==> config.mk <==
export PLATFORM = asap7
export DESIGN_NAME = msk_svrs_stream_bridge
export DESIGN_NICKNAME = d
export VERILOG_FILES = /design/src/rtl/msk_svrs_pkg.sv /design/src/rtl/msk_svrs_block_to_words.sv /design/src/rtl/msk_svrs_stream_bridge.sv
export SDC_FILE = /design/constraint.sdc
export NUM_CORES = 1
export LEC_CHECK = 0
export ABC_AREA = 1
export BUFFER_PORTS_ARGS = -buffer_cell BUFx3_ASAP7_75t_R
export CELL_PAD_IN_SITES_DETAIL_PLACEMENT = 1
export CELL_PAD_IN_SITES_GLOBAL_PLACEMENT = 2
export CORE_ASPECT_RATIO = 0.75
export CORE_MARGIN = 1
export CORE_UTILIZATION = 35
export CORNER = TC
export CTS_BUF_LIST = BUFx2_ASAP7_75t_R
export DETAILED_ROUTE_END_ITERATION = 10
export PLACE_DENSITY_LB_ADDON = 0.12
export SLEW_MARGIN = 20
export SYNTH_ARGS = -nofsm -noshare
export SYNTH_HDL_FRONTEND = slang
export SYNTH_HIERARCHICAL = 1
export SYNTH_MINIMUM_KEEP_SIZE = 0
export SYNTH_SLANG_ARGS = --single-unit
==> constraint.sdc <==
# times in ps, capacitances in fF
create_clock -name clk -period 307 [get_ports clk]
set_clock_uncertainty 15 [all_clocks]
set_input_delay 61.4 -clock clk [delete_from_list [all_inputs] [get_ports clk]]
set_output_delay 61.4 -clock clk [all_outputs]
set_load 2 [all_outputs]
==> src/rtl/msk_svrs_pkg.sv <==
// msk_svrs_pkg: shared geometry, FSM states and share/column slicing helpers for the SVRS bridge
package msk_svrs_pkg;
  localparam int COL_W = 32;
  localparam int COLS = 4;
  localparam int BLK_W = COL_W * COLS;
  typedef enum logic {FILL, PRESENT} in_state_e;
  typedef enum logic {IDLE, DRAIN} out_state_e;
  function automatic int word_off(int j);
    return j * COL_W;
  endfunction
  function automatic int blk_off(int j, int k);
    return j * BLK_W + k * COL_W;
  endfunction
endpackage

==> src/rtl/msk_svrs_block_to_words.sv <==
// msk_svrs_block_to_words: captures a masked ciphertext block and serializes it column by column
module msk_svrs_block_to_words
  import msk_svrs_pkg::*;
#(
  parameter int D = 2
) (
  input  logic               clk,
  input  logic               rst,
  input  logic [BLK_W*D-1:0] ct_data,
  input  logic               ct_valid,
  output logic               ct_ready,
  output logic [COL_W*D-1:0] m_data,
  output logic               m_valid,
  input  logic               m_ready,
  output logic               active
);
  out_state_e state_q, state_d;
  logic [1:0] rcnt;
  logic [BLK_W*D-1:0] blk_q;
  logic ct_xfer, m_xfer;
  assign ct_xfer = ct_valid & ct_ready;
  assign m_xfer = m_valid & m_ready;
  assign active = state_q != IDLE;
  always_comb begin
    state_d = (state_q == IDLE) ? (ct_xfer ? DRAIN : IDLE)
                                : ((m_xfer && rcnt == 2'd3) ? IDLE : DRAIN);
  end
  always_ff @(posedge clk) begin
    if (rst) begin
      state_q <= IDLE;
      rcnt <= 2'd0;
      ct_ready <= 1'b1;
      m_valid <= 1'b0;
    end else begin
      state_q <= state_d;
      ct_ready <= state_d == IDLE;
      m_valid <= state_d == DRAIN;
      rcnt <= ct_xfer ? 2'd0 : (m_xfer ? rcnt + 2'd1 : rcnt);
    end
  end
  always_ff @(posedge clk) begin
    if (ct_xfer) blk_q <= ct_data;
  end
  // Output word is a mux of the captured block, so it is stable while rcnt holds
  always_comb begin
    m_data = '0;
    for (int j = 0; j < D; j++) m_data[word_off(j) +: COL_W] = blk_q[blk_off(j, int'(rcnt)) +: COL_W];
  end
endmodule

==> src/rtl/msk_svrs_stream_bridge.sv <==
// msk_svrs_stream_bridge: packs masked word streams into SVRS blocks for the AES core and
// serializes masked ciphertext blocks back into words; shares are moved, never combined
module msk_svrs_stream_bridge
  import msk_svrs_pkg::*;
#(
  parameter int D = 2
) (
  input  logic               clk,
  input  logic               rst,
  input  logic [COL_W*D-1:0] s_data,
  input  logic               s_inverse,
  input  logic               s_valid,
  output logic               s_ready,
  output logic [BLK_W*D-1:0] blk_data,
  output logic               blk_inverse,
  output logic               blk_valid,
  input  logic               blk_ready,
  input  logic [BLK_W*D-1:0] ct_data,
  input  logic               ct_valid,
  output logic               ct_ready,
  output logic [COL_W*D-1:0] m_data,
  output logic               m_valid,
  input  logic               m_ready,
  output logic               busy
);
  in_state_e state_q, state_d;
  logic [1:0] wcnt;
  logic s_xfer, drain;
  assign s_xfer = s_valid & s_ready;
  assign busy = (state_q != FILL) | (wcnt != 2'd0) | drain;
  always_comb begin
    state_d = (state_q == FILL) ? ((s_xfer && wcnt == 2'd3) ? PRESENT : FILL)
                                : (blk_ready ? FILL : PRESENT);
  end
  // wcnt wraps to 0 on the fourth word, so it is already 0 when the block is released
  always_ff @(posedge clk) begin
    if (rst) begin
      state_q <= FILL;
      wcnt <= 2'd0;
      s_ready <= 1'b1;
      blk_valid <= 1'b0;
      blk_inverse <= 1'b0;
    end else begin
      state_q <= state_d;
      s_ready <= state_d == FILL;
      blk_valid <= state_d == PRESENT;
      if (s_xfer) wcnt <= wcnt + 2'd1;
      if (s_xfer && wcnt == 2'd0) blk_inverse <= s_inverse;
    end
  end
  always_ff @(posedge clk) begin
    if (s_xfer)
      for (int j = 0; j < D; j++) blk_data[blk_off(j, int'(wcnt)) +: COL_W] <= s_data[word_off(j) +: COL_W];
  end
  msk_svrs_block_to_words #(.D(D)) u_egress (
    .clk(clk),
    .rst(rst),
    .ct_data(ct_data),
    .ct_valid(ct_valid),
    .ct_ready(ct_ready),
    .m_data(m_data),
    .m_valid(m_valid),
    .m_ready(m_ready),
    .active(drain)
  );
endmodule

==> results of run 1 <==
==> cell families after synthesis <==
| family | count (synthesis) |
|---|---|
| AND/OR/NAND/NOR | 1175 |
| AO/OA/AOI/OAI | 589 |
| flip-flops | 521 |
| XOR/XNOR | 1 |
| buffers and inverters | 533 |
==> metrics by stage <==
| step | instances | hold WS (ps) | utilization [%] |
|---|---|---|---|
| 3_5_place_dp | 3628 | 37.35 | 41.07 |
| 5_1_grt | 5713 | -1.951 | 57.75 |
| 4_1_cts | 4560 | -73.65 | 48.06 |
| 2_1_floorplan | 2819 | 35.98 | - |
| 6_report | 5713 | 21.79 | 57.75 |
| 3_3_place_gp | 3628 | 37.05 | 41.07 |
==> power by group <==
| part | total (W) | internal [W] | switching, W |
|---|---|---|---|
| Combinational | 0.00345 | 0.00189 | 0.00156 |
| Sequential | 0.00304 | 0.00274 | 0.000302 |
| Clock | 0.00129 | 0.000483 | 0.000803 |
==> placed cells by master, fill, tap and decap left out, types with 169 or more instances in the layout <==
cell type     n
OAI21x1     389
INVx2       169
BUFx2      1861
INVx1       182
BUFx6f      188
DFFHQNx1    519
AND3x1      192
NAND2x1     508
NOR2x1      439
BUFx3       739
==> how the worst min path moves through the flow <==
stage | startpoint | end | slack, ps | depth (start not counted)
after floorplan | u_egress/blk_q[34]$_DFFE_PP_ | u_egress/blk_q[34]$_DFFE_PP_ | 36 | 1
after global placement | u_egress/blk_q[42]$_DFFE_PP_ | u_egress/blk_q[42]$_DFFE_PP_ | 37 | 1
after detailed placement | u_egress/blk_q[39]$_DFFE_PP_ | u_egress/blk_q[39]$_DFFE_PP_ | 37 | 1
after CTS | ct_data[144] | u_egress/blk_q[144]$_DFFE_PP_ | -74 | 3
after global routing | ct_data[117] | u_egress/blk_q[117]$_DFFE_PP_ | -2 | 8
final | s_data[36] | blk_data[164]$_DFFE_PP_ | 22 | 7
==> worst max-delay path: stages, from the launching register on <==
cell and delay (ps):
DFFHQNx3 81, BUFx12f 31, BUFx12f 33, NOR2x1 18
OAI21x1 16, NAND2x1 19, BUFx3 23
==> sequential cells by signal, summed over array words and instances (netlist names) <==
register	cells
u_egress/rcnt	2
s_ready	1
wcnt	2
blk_data	256
u_egress/blk_q	256
blk_inverse	1
u_egress/active	1
u_egress/ct_ready	1
state_q	1
==> what timing repair did <==
item | CTS | global route
endpoints found under the hold margin | 521 | 521
pin swaps | 1 | 7
endpoints found under the setup margin | 259 | 381
cloned | 1 | 6
setup buffers | 3 | 196
gates resized for setup | 80 | 267
hold buffers | 763 | 951
==> area by class of cell <==
cell class	instances	area (um^2)
sequential	521	152.0
fill	8024	428.5
timing repair buffer	2669	224.6
clock buffer	147	10.72
timing repair inverter	1	0.08748
multi-input combinational	1765	172.7
tap	256	7.465
clock inverter	18	1.064
inverter	336	17.13
==> routing by layer <==
metal	track usage (%)	part of all wire (%)
M3	22.80	54
M5	3.862	5.9
M7	0	0
M6	0	0
M2	23.27	33
M4	4.069	7.1
==> summary.md, run 1 <==
| Metric | Value |
|---|---|
| Status | `finished, violations left` |
| Failing checks | `setup timing` |
| Worst skew pair latency | `125 ps` |
| Top-count cell post-synth | `DFFHQNx1` |
| Max-cap viol count | `0` |
| Post-synth top cells | `DFFHQNx1 (521), NAND2x1 (509), NOR2x1 (458)` |
| Setup WS pre-CTS | `-0.02878 ps` |
| Clock Path Buffers | `3` |
| Syn_area_per_cell | `0.1266 um^2` |
| Total grt overflow | `0` |
| GRT Util Overall | `11.07%` |
| CP arrival | `367 ps` |
| Fin area | `585.8 um^2` |
| HP Class | `in -> reg` |
| Final TNS setup | `-7936 ps` |
| Die area | `1153 um^2` |
| IO Count | `653` |
| Drt wl/cell | `2.519 um` |
| Area grow syn2layout | `64.10%` |
| PwrDens | `13280 nW/um^2` |
| CTS Buf Count | `95` |
| RSZ-0062 raised after global routing | `yes` |
| Simple-gate share of the synthesized area | `29.03%` |
| Worst Tran Pin Value | `140.4 ps` |
| Area after DPL | `416.6 um^2` |
| Final worst-path cycle share | `144.4%` |
| Vias per cell | `6.252` |
| Crit path from | `u_egress/rcnt[0]$_SDFFE_PP0P_` |
| Pleak | `545.7 nW` |
| Largest family of logic cells by synthesized area | `simple AND/OR/NAND/NOR gates` |
| Area fraction in compound gates after synthesis | `18.97%` |
| Peak Freq | `2.256 GHz` |
| Clock root cell | `BUFx2` |
| Post-synthesis async set-or-reset flop share | `0%` |
| Final wirelength | `14390 um` |
| Num rows | `102` |
| Reg2reg setup slack | `-4 ps` |
| Post-synth cell types | `23` |
| Max-slew violation count | `0` |
| Yosys reg bits | `521` |
| Wl on M2 | `4818 um` |
| Share of layout cells above drive strength 1 | `56.64%` |
| Worst-path fanout max | `21` |
| Synthesized cell area | `356.9 um^2` |
| XOR/XNOR Fraction of Synth Area | `0.04493%` |
| Die Width | `38.88 um` |
| RePlAce Congestion | `0.5604` |
| Dominant cell type by area after synthesis | `DFFHQNx1` |
| H-tree depth | `3` |
| Mapped Cells | `2819` |
| Hpwl dp | `7609 um` |
| Critical Path Sink | `m_data[54]` |
| Clock Pin Slew Worst Setup and Hold Paths | `27 ps` |
| Period minus WS final | `443.2 ps` |
| Die Span Y | `29.66 um` |
| Worst Setup Start Kind | `register` |
| Tot Pwr | `0.007778 W` |
| TritonCTS clock tree | `built` |
| Synth warnings | `33` |
| Critical Path RT | `231 ps` |
| Clock sink total | `521` |
| Setup CP Type | `reg -> out` |
| R2r worst-path depth | `10` |
| Remaining antenna violation count after routing | `0` |
| Seq/Total Area, Yosys | `42.56%` |
| Largest net degree at the start of global routing | `79` |
| First-pass GRT wire length | `16190 um` |
| FF-to-FF Start | `wcnt[0]$_SDFFE_PP0P_` |
| Synth Flop Type | `DFFHQNx1` |
| N_diodes | `0` |
| First-pass DRT Iterations | `4` |
| Net Count, Synth | `3146` |
| Worst R2R End | `blk_data[119]$_DFFE_PP_` |
| Starting DRT DRC Count | `396` |
| Max_slew headroom | `56.14%` |
| Crit end category | `output pin` |
| Setup violators final | `67` |
| M3 wire len | `7703 um` |
| Vias | `35716` |
| Synth top area cells | `DFFHQNx1 (43%), OAI21x1 (13%), NAND2x1 (12%), NOR2x1 (11%), AND3x1 (4.7%)` |
| Nets | `5716` |
| Number of global-route vias before repair | `29531` |
| Worst Slack Setup Final | `-136.2 ps` |
| Adder-cell area share of the yosys netlist | `0%` |
| Maximum VDD drop | `0.005219 V` |
| Port-buffer cells | `652` |
| Synth top area share | `42.56%` |
| Final Hold Viols | `0` |
| Post-route DRC violation count | `0` |
| Initial core utilization | `35.19%` |
| DR WL M4 | `1024 um` |
| Core footprint | `1014 um^2` |
No activity file was read; power rests on OpenSTA's default activity.
==> inputs of run 2 (changes only) <==
--- a/config.mk
+++ b/config.mk
@@ -8,10 +8,10 @@
 export ABC_AREA = 1
 export BUFFER_PORTS_ARGS = -buffer_cell BUFx3_ASAP7_75t_R
 export CELL_PAD_IN_SITES_DETAIL_PLACEMENT = 1
-export CELL_PAD_IN_SITES_GLOBAL_PLACEMENT = 2
+export CELL_PAD_IN_SITES_GLOBAL_PLACEMENT = 1
 export CORE_ASPECT_RATIO = 0.75
 export CORE_MARGIN = 1
-export CORE_UTILIZATION = 35
+export CORE_UTILIZATION = 44
 export CORNER = TC
 export CTS_BUF_LIST = BUFx2_ASAP7_75t_R
 export DETAILED_ROUTE_END_ITERATION = 10
==> summary.md, run 2 (synthesis results as in run 1) <==
| Metric | Value |
|---|---|
| Worst R2R End | `u_egress/blk_q[100]$_DFFE_PP_ (was blk_data[119]$_DFFE_PP_)` |
| Final wirelength | `17350 um (was 14390 um)` |
| Pleak | `539.9 nW (was 545.7 nW)` |
| IO Count | `653 (unchanged)` |
| Area grow syn2layout | `61.63% (was 64.10%)` |
| Largest regs | `blk_data: 256 flops, u_egress/blk_q: 256 flops (unchanged)` |
| First-pass DRT Iterations | `4 (unchanged)` |
| Clock share of power | `16.3% (was 16.5%)` |
| Peak Freq | `2.241 GHz (was 2.256 GHz)` |
| H-tree depth | `3 (unchanged)` |
| Slowest CP cell | `DFFHQNx3 (unchanged)` |
| Failing checks | `setup timing (unchanged)` |
| Crit path from | `u_egress/rcnt[0]$_SDFFE_PP0P_ (unchanged)` |
| Fill count | `6952 (was 8024)` |
| Reg2reg setup slack | `-49 ps (was -4 ps)` |
| Clock sink total | `521 (unchanged)` |
| CTS Buf Count | `91 (was 95)` |
| Die Width | `34.89 um (was 38.88 um)` |
| RSZ-0062 raised after global routing | `yes (unchanged)` |
| Total grt overflow | `0 (unchanged)` |
| Critical Path Sink | `m_data[50] (was m_data[54])` |
| Clock root cell | `BUFx2 (unchanged)` |
| Hpwl dp | `7253 um (was 7609 um)` |
| Nets | `5620 (was 5716)` |
| N_diodes | `0 (unchanged)` |
| PwrDens | `13770 nW/um^2 (was 13280 nW/um^2)` |
| Area of the multi-input gates | `172.5 um^2 (was 172.7 um^2)` |
| Critical-path cell list | `BUFx3 > INVx5 > BUFx6f > NOR2x1 > OAI21x1 > NAND2x1 > BUFx3 (was BUFx12f > BUFx12f > NOR2x1 > OAI21x1 > NAND2x1 > BUFx3)` |
| Vias | `38318 (was 35716)` |
| Post-route DRC violation count | `0 (unchanged)` |
| Crit end category | `output pin (unchanged)` |
| Setup violators final | `202 (was 67)` |
| Worst skew pair latency | `125 ps (about the same)` |
| Clock Pin Slew Worst Setup and Hold Paths | `32 ps (was 27 ps)` |
| Core footprint | `806.7 um^2 (was 1014 um^2)` |
| Psw | `0.002878 W (was 0.002665 W)` |
| Num rows | `91 (was 102)` |
| Die Span Y | `26.67 um (was 29.66 um)` |
| Number of global-route vias before repair | `30199 (was 29531)` |
| Drt wl/cell | `3.112 um (was 2.519 um)` |
| Commonest cells after routing, fill and taps aside | `BUFx2 (1757), BUFx3 (745), DFFHQNx1 (519), NAND2x1 (502), NOR2x1 (448) (was BUFx2 (1861), BUFx3 (739), DFFHQNx1 (519), NAND2x1 (508), NOR2x1 (439))` |
| FF-to-FF Start | `u_egress/ct_ready$_SDFF_PP1_ (was wcnt[0]$_SDFFE_PP0P_)` |
| Max_slew headroom | `12.51% (was 56.14%)` |
| Max-slew violation count | `0 (unchanged)` |
| Starting DRT DRC Count | `674 (was 396)` |
| Final Hold Viols | `0 (unchanged)` |
| Vias per cell | `6.871 (was 6.252)` |
| Clock Path Buffers | `3 (unchanged)` |
| Sequential Area | `152.0 um^2 (unchanged)` |
| Maximum VDD drop | `0.009842 V (was 0.005219 V)` |
| Worst Tran Pin Value | `280.0 ps (was 140.4 ps)` |
| Final worst-path cycle share | `145.4% (was 144.4%)` |
| Setup CP Type | `reg -> out (unchanged)` |
| Port-buffer cells | `652 (unchanged)` |
| Remaining antenna violation count after routing | `0 (unchanged)` |
| Status | `finished, violations left (unchanged)` |
| Final TNS setup | `-10231 ps (was -7936 ps)` |
| First-pass GRT wire length | `16490 um (was 16190 um)` |
| Period minus WS final | `446.3 ps (was 443.2 ps)` |
| Sequential share of power | `38.9% (was 39.1%)` |
| Die area | `930.3 um^2 (was 1153 um^2)` |
| Comb pwr share | `44.9% (was 44.3%)` |
| Critical Path RT | `231 ps (about the same)` |
| CP arrival | `370 ps (was 367 ps)` |
| R2r worst-path depth | `6 (was 10)` |
| HP Class | `in -> reg (unchanged)` |
| Switching share of power | `36.21% (was 34.27%)` |
| Worst-path fanout max | `13 (was 21)` |
| Most common cell after layout, fill and taps aside | `BUFx2 (unchanged)` |
| Setup WS pre-CTS | `5.719 ps (was -0.02878 ps)` |
| Worst Setup Start Kind | `register (unchanged)` |
| Max-cap viol count | `0 (unchanged)` |
| GRT Util Overall | `14.01% (was 11.07%)` |
| Worst Slack Setup Final | `-139.3 ps (was -136.2 ps)` |
| Crit-path most repeated cell | `BUFx3 (was BUFx12f)` |
| Initial core utilization | `44.25% (was 35.19%)` |
| Internal power | `0.005069 W (was 0.005112 W)` |
| TritonCTS clock tree | `built (unchanged)` |
| Largest net degree at the start of global routing | `132 (was 79)` |
| Largest stage delay, worst path | `77 ps (was 81 ps)` |
| Share of layout cells above drive strength 1 | `55.84% (was 56.64%)` |
| RePlAce Congestion | `0.5812 (was 0.5604)` |
-- run 2: repair_timing --
action | 4_1_cts | 5_1_grt
setup buffers | 12 | 199
endpoints found under the hold margin | 521 | 515
hold buffers | 754 | 866
pin swaps | 1 | 9
gates cloned | 0 | 8
setup endpoints to repair | 69 | 394
resized for setup | 12 | 343
-- run 2: cell type report --
type / instances / area share (%)
timing repair buffer: 2577 / 37.76
multi-input combinational: 1765 / 29.90
sequential: 521 / 26.34
inverter: 336 / 2.969
clock buffer: 137 / 1.731
tap: 228 / 1.152
clock inverter: 12 / 0.1238
timing repair inverter: 1 / 0.01769
-- run 2: worst min path at each step --
stage,start,end,slack [ps],cells past startpoint
final,ct_data[226],u_egress/blk_q[226]$_DFFE_PP_,11,7
after global routing,s_data[14],blk_data[110]$_DFFE_PP_,-1,7
after CTS,ct_data[9],u_egress/blk_q[9]$_DFFE_PP_,-65,3
after detailed placement,u_egress/blk_q[35]$_DFFE_PP_,u_egress/blk_q[35]$_DFFE_PP_,38,1
after global placement,u_egress/blk_q[43]$_DFFE_PP_,u_egress/blk_q[43]$_DFFE_PP_,37,1
after floorplan,u_egress/blk_q[34]$_DFFE_PP_,u_egress/blk_q[34]$_DFFE_PP_,36,1
-- run 2: worst max-delay path: cells and delay by family (launching register included) --
| kind | cells | cell delay [ps] |
|---|---|---|
| and+or+nand+nor | 2 | 37 |
| buffers and inverters | 4 | 98 |
| AOI/OAI and AO/OA | 1 | 22 |
| DFF | 1 | 77 |
-- run 2: power by group through the flow --
| stage | combinational (W) | sequential [W] | clock [W] |
|---|---|---|---|
| global route | 0.00366 | 0.00310 | 0.00134 |
| global placement | 0.00225 | 0.00306 | 0 |
| detailed placement | 0.00227 | 0.00307 | 0 |
| finish | 0.00357 | 0.00309 | 0.00129 |
| CTS | 0.00252 | 0.00298 | 0.00119 |
| floorplan | 0.00143 | 0.00303 | 0 |
-- run 2: metrics by stage --
stage | util, % | cell area [um^2] | std cells | hold slack (ps) | total power, W
after floorplan | - | 356.9 | 2819 | 35.98 | 0.004467
after detailed placement | 51.38 | 414.5 | 3589 | 37.56 | 0.005337
final | 71.52 | 576.9 | 5577 | 11.44 | 0.007947
after global placement | 51.38 | 414.5 | 3589 | 37.05 | 0.005307
after global routing | 71.52 | 576.9 | 5577 | -1.405 | 0.008101
after CTS | 59.71 | 481.7 | 4504 | -65.28 | 0.006699
-- run 2: per-layer routing --
layer  vias to the layer above  global-route usage (%)  wire [um]
M7                           -                       0         24
M6                          10                       0          3
M5                          18                   4.961       1414
M4                         914                   4.959       1594
M3                        3028                   30.49       9516
M2                       20639                   27.78       4799
M1                       13709                       -          -
==> inputs of run 3 (changes only) <==
--- a/config.mk
+++ b/config.mk
@@ -11,11 +11,12 @@
 export CELL_PAD_IN_SITES_GLOBAL_PLACEMENT = 1
 export CORE_ASPECT_RATIO = 0.75
 export CORE_MARGIN = 1
-export CORE_UTILIZATION = 44
+export CORE_UTILIZATION = 25
 export CORNER = TC
 export CTS_BUF_LIST = BUFx2_ASAP7_75t_R
 export DETAILED_ROUTE_END_ITERATION = 10
 export PLACE_DENSITY_LB_ADDON = 0.12
+export SETUP_SLACK_MARGIN = 30.0
 export SLEW_MARGIN = 20
 export SYNTH_ARGS = -nofsm -noshare
 export SYNTH_HDL_FRONTEND = slang
==> summary.md, run 3 (synthesis results as in run 1) <==
| Metric | Value |
|---|---|
| Clock Path Buffers | `3 (unchanged)` |
| IO Count | `653 (unchanged)` |
| Hold slack | `-27.63 ps (was 11.44 ps)` |
| Port-buffer cells | `652 (unchanged)` |
| Critical Path Sink | `m_data[9] (was m_data[50])` |
| Die area | `1584 um^2 (was 930.3 um^2)` |
| Worst-path fanout max | `21 (was 13)` |
| CP arrival | `378 ps (was 370 ps)` |
| Setup violators final | `67 (was 202)` |
| Reg2reg setup slack | `18 ps (was -49 ps)` |
| First-pass DRT Iterations | `4 (unchanged)` |
| Max_slew headroom | `63.76% (was 12.51%)` |
| Starting DRT DRC Count | `313 (was 674)` |
| Worst R2R End | `u_egress/blk_q[101]$_DFFE_PP_ (was u_egress/blk_q[100]$_DFFE_PP_)` |
| Clock sink total | `521 (unchanged)` |
| Final Hold Viols | `34 (was 0)` |
| PwrDens | `12750 nW/um^2 (was 13770 nW/um^2)` |
| R2r worst-path depth | `7 (was 6)` |
| Commonest cells after routing, fill and taps aside | `BUFx2 (1951), BUFx3 (906), DFFHQNx1 (518), NAND2x1 (489) (was BUFx2 (1757), BUFx3 (745), DFFHQNx1 (519), NAND2x1 (502), NOR2x1 (448))` |
| Hpwl dp | `7952 um (was 7253 um)` |
| TritonCTS clock tree | `built (unchanged)` |
| Area grow syn2layout | `72.00% (was 61.63%)` |
| Vias | `36148 (was 38318)` |
| Share of layout cells above drive strength 1 | `58.93% (was 55.84%)` |
| N_diodes | `0 (unchanged)` |
| Peak Freq | `2.203 GHz (was 2.241 GHz)` |
| Nets | `5954 (was 5620)` |
| Period minus WS final | `454.0 ps (was 446.3 ps)` |
| Status | `finished, violations left (unchanged)` |
| Tot Pwr | `0.007827 W (was 0.007947 W)` |
| HP Class | `in -> reg (unchanged)` |
| Post-route DRC violation count | `0 (unchanged)` |
| Worst Setup Start Kind | `register (unchanged)` |
| Die Width | `45.63 um (was 34.89 um)` |
| Worst Slack Setup Final | `-147.0 ps (was -139.3 ps)` |
| RePlAce Congestion | `0.5480 (was 0.5812)` |
| Core footprint | `1412 um^2 (was 806.7 um^2)` |
| Failing checks | `hold timing, setup timing (was setup timing)` |
| Setup CP Type | `reg -> out (unchanged)` |
| Number of global-route vias before repair | `30667 (was 30199)` |
| Clock Pin Slew Worst Setup and Hold Paths | `28 ps (was 32 ps)` |
| Crit path from | `u_egress/rcnt[0]$_SDFFE_PP0P_ (unchanged)` |
| Remaining antenna violation count after routing | `0 (unchanged)` |
| First-pass GRT wire length | `17010 um (was 16490 um)` |
| Num rows | `120 (was 91)` |
| GRT Util Overall | `8.604% (was 14.01%)` |
| Drt wl/cell | `2.458 um (was 3.112 um)` |
| H-tree depth | `3 (unchanged)` |
| Initial core utilization | `25.28% (was 44.25%)` |
| Max-cap viol count | `0 (unchanged)` |
| FF-to-FF Start | `u_egress/ct_ready$_SDFF_PP1_ (unchanged)` |
| Worst skew pair latency | `134 ps (was 125 ps)` |
| Largest net degree at the start of global routing | `88 (was 132)` |
| Die Span Y | `34.72 um (was 26.67 um)` |
| Worst Tran Pin Value | `116.0 ps (was 280.0 ps)` |
| Crit end category | `output pin (unchanged)` |
| Max-slew violation count | `0 (unchanged)` |
| Pleak | `575.4 nW (was 539.9 nW)` |
| RSZ-0062 raised after global routing | `yes (unchanged)` |
| Maximum VDD drop | `0.006634 V (was 0.009842 V)` |
| Critical Path RT | `231 ps (about the same)` |
| Clock root cell | `BUFx2 (unchanged)` |
| Most common cell after layout, fill and taps aside | `BUFx2 (unchanged)` |
| Setup WS pre-CTS | `0.5896 ps (was 5.719 ps)` |
| CTS Buf Count | `97 (was 91)` |
| Largest regs | `blk_data: 256 flops, u_egress/blk_q: 256 flops (unchanged)` |
| Vias per cell | `6.029 (was 6.871)` |
| Final worst-path cycle share | `147.9% (was 145.4%)` |
| Final wirelength | `14740 um (was 17350 um)` |
| Total grt overflow | `0 (unchanged)` |
## run 3: worst min path at each step
stage                     depth (start not counted)                          from                       endpoint
final                                             5                  ct_data[242]  u_egress/blk_q[242]$_DFFE_PP_
after global routing                              5                    s_data[59]        blk_data[251]$_DFFE_PP_
after CTS                                         5                   ct_data[20]   u_egress/blk_q[20]$_DFFE_PP_
after detailed placement                          1  u_egress/blk_q[36]$_DFFE_PP_   u_egress/blk_q[36]$_DFFE_PP_
after global placement                            1  u_egress/blk_q[43]$_DFFE_PP_   u_egress/blk_q[43]$_DFFE_PP_
after floorplan                                   1  u_egress/blk_q[34]$_DFFE_PP_   u_egress/blk_q[34]$_DFFE_PP_
## run 3: layout make-up
type                       instances  area [um^2]
fill                            9639        798.0
timing repair buffer            2906        248.1
multi-input combinational       1765        176.7
sequential                       521        152.0
inverter                         336        16.42
clock buffer                     146        10.64
tap                              301        8.777
clock inverter                    21        1.327
## run 3: power by group
group	switching (W)	internal [W]	total, W
registers	0.000286	0.00274	0.00303
clock network	0.000803	0.000485	0.00129
logic	0.00155	0.00196	0.00351
## run 3: through the flow
step	util (%)	hold slack, ps	cells	setup TNS, ps	instance area (um^2)
after floorplan	-	35.98	2819	0	356.9
after global placement	29.50	37.17	3649	0	416.5
after detailed placement	29.50	37.68	3649	0	416.5
after CTS	36.32	-59.30	4817	-13485	512.8
after global routing	43.48	-56.52	5996	-18476	613.9
final	43.48	-27.63	5996	-8718	613.9
## run 3: critical path, stage by stage (launching register included)
cell	delay, ps
DFFHQNx3	86
INVx6	20
BUFx4f	22
BUFx16f	22
NOR2x1	23
OAI21x1	18
NAND2x1	13
BUFx3	21
## run 3: metal layers
metal,vias up,track usage [%],routed length (um)
M5,4,3.461,879
M3,1515,17.81,7744
M6,2,0.05359,7
M4,634,3.009,894
M7,-,0,0
M1,14389,-,-
M2,19604,17.70,5213
## run 3: what timing repair did
item / in CTS / in global routing
endpoints found under the hold margin: 521 / 401
setup buffers: 189 / 155
gates cloned: 7 / 24
hold buffers: 805 / 1000
gates resized for setup: 203 / 172
pin swaps: 6 / 41
setup endpoints to repair: 360 / 548
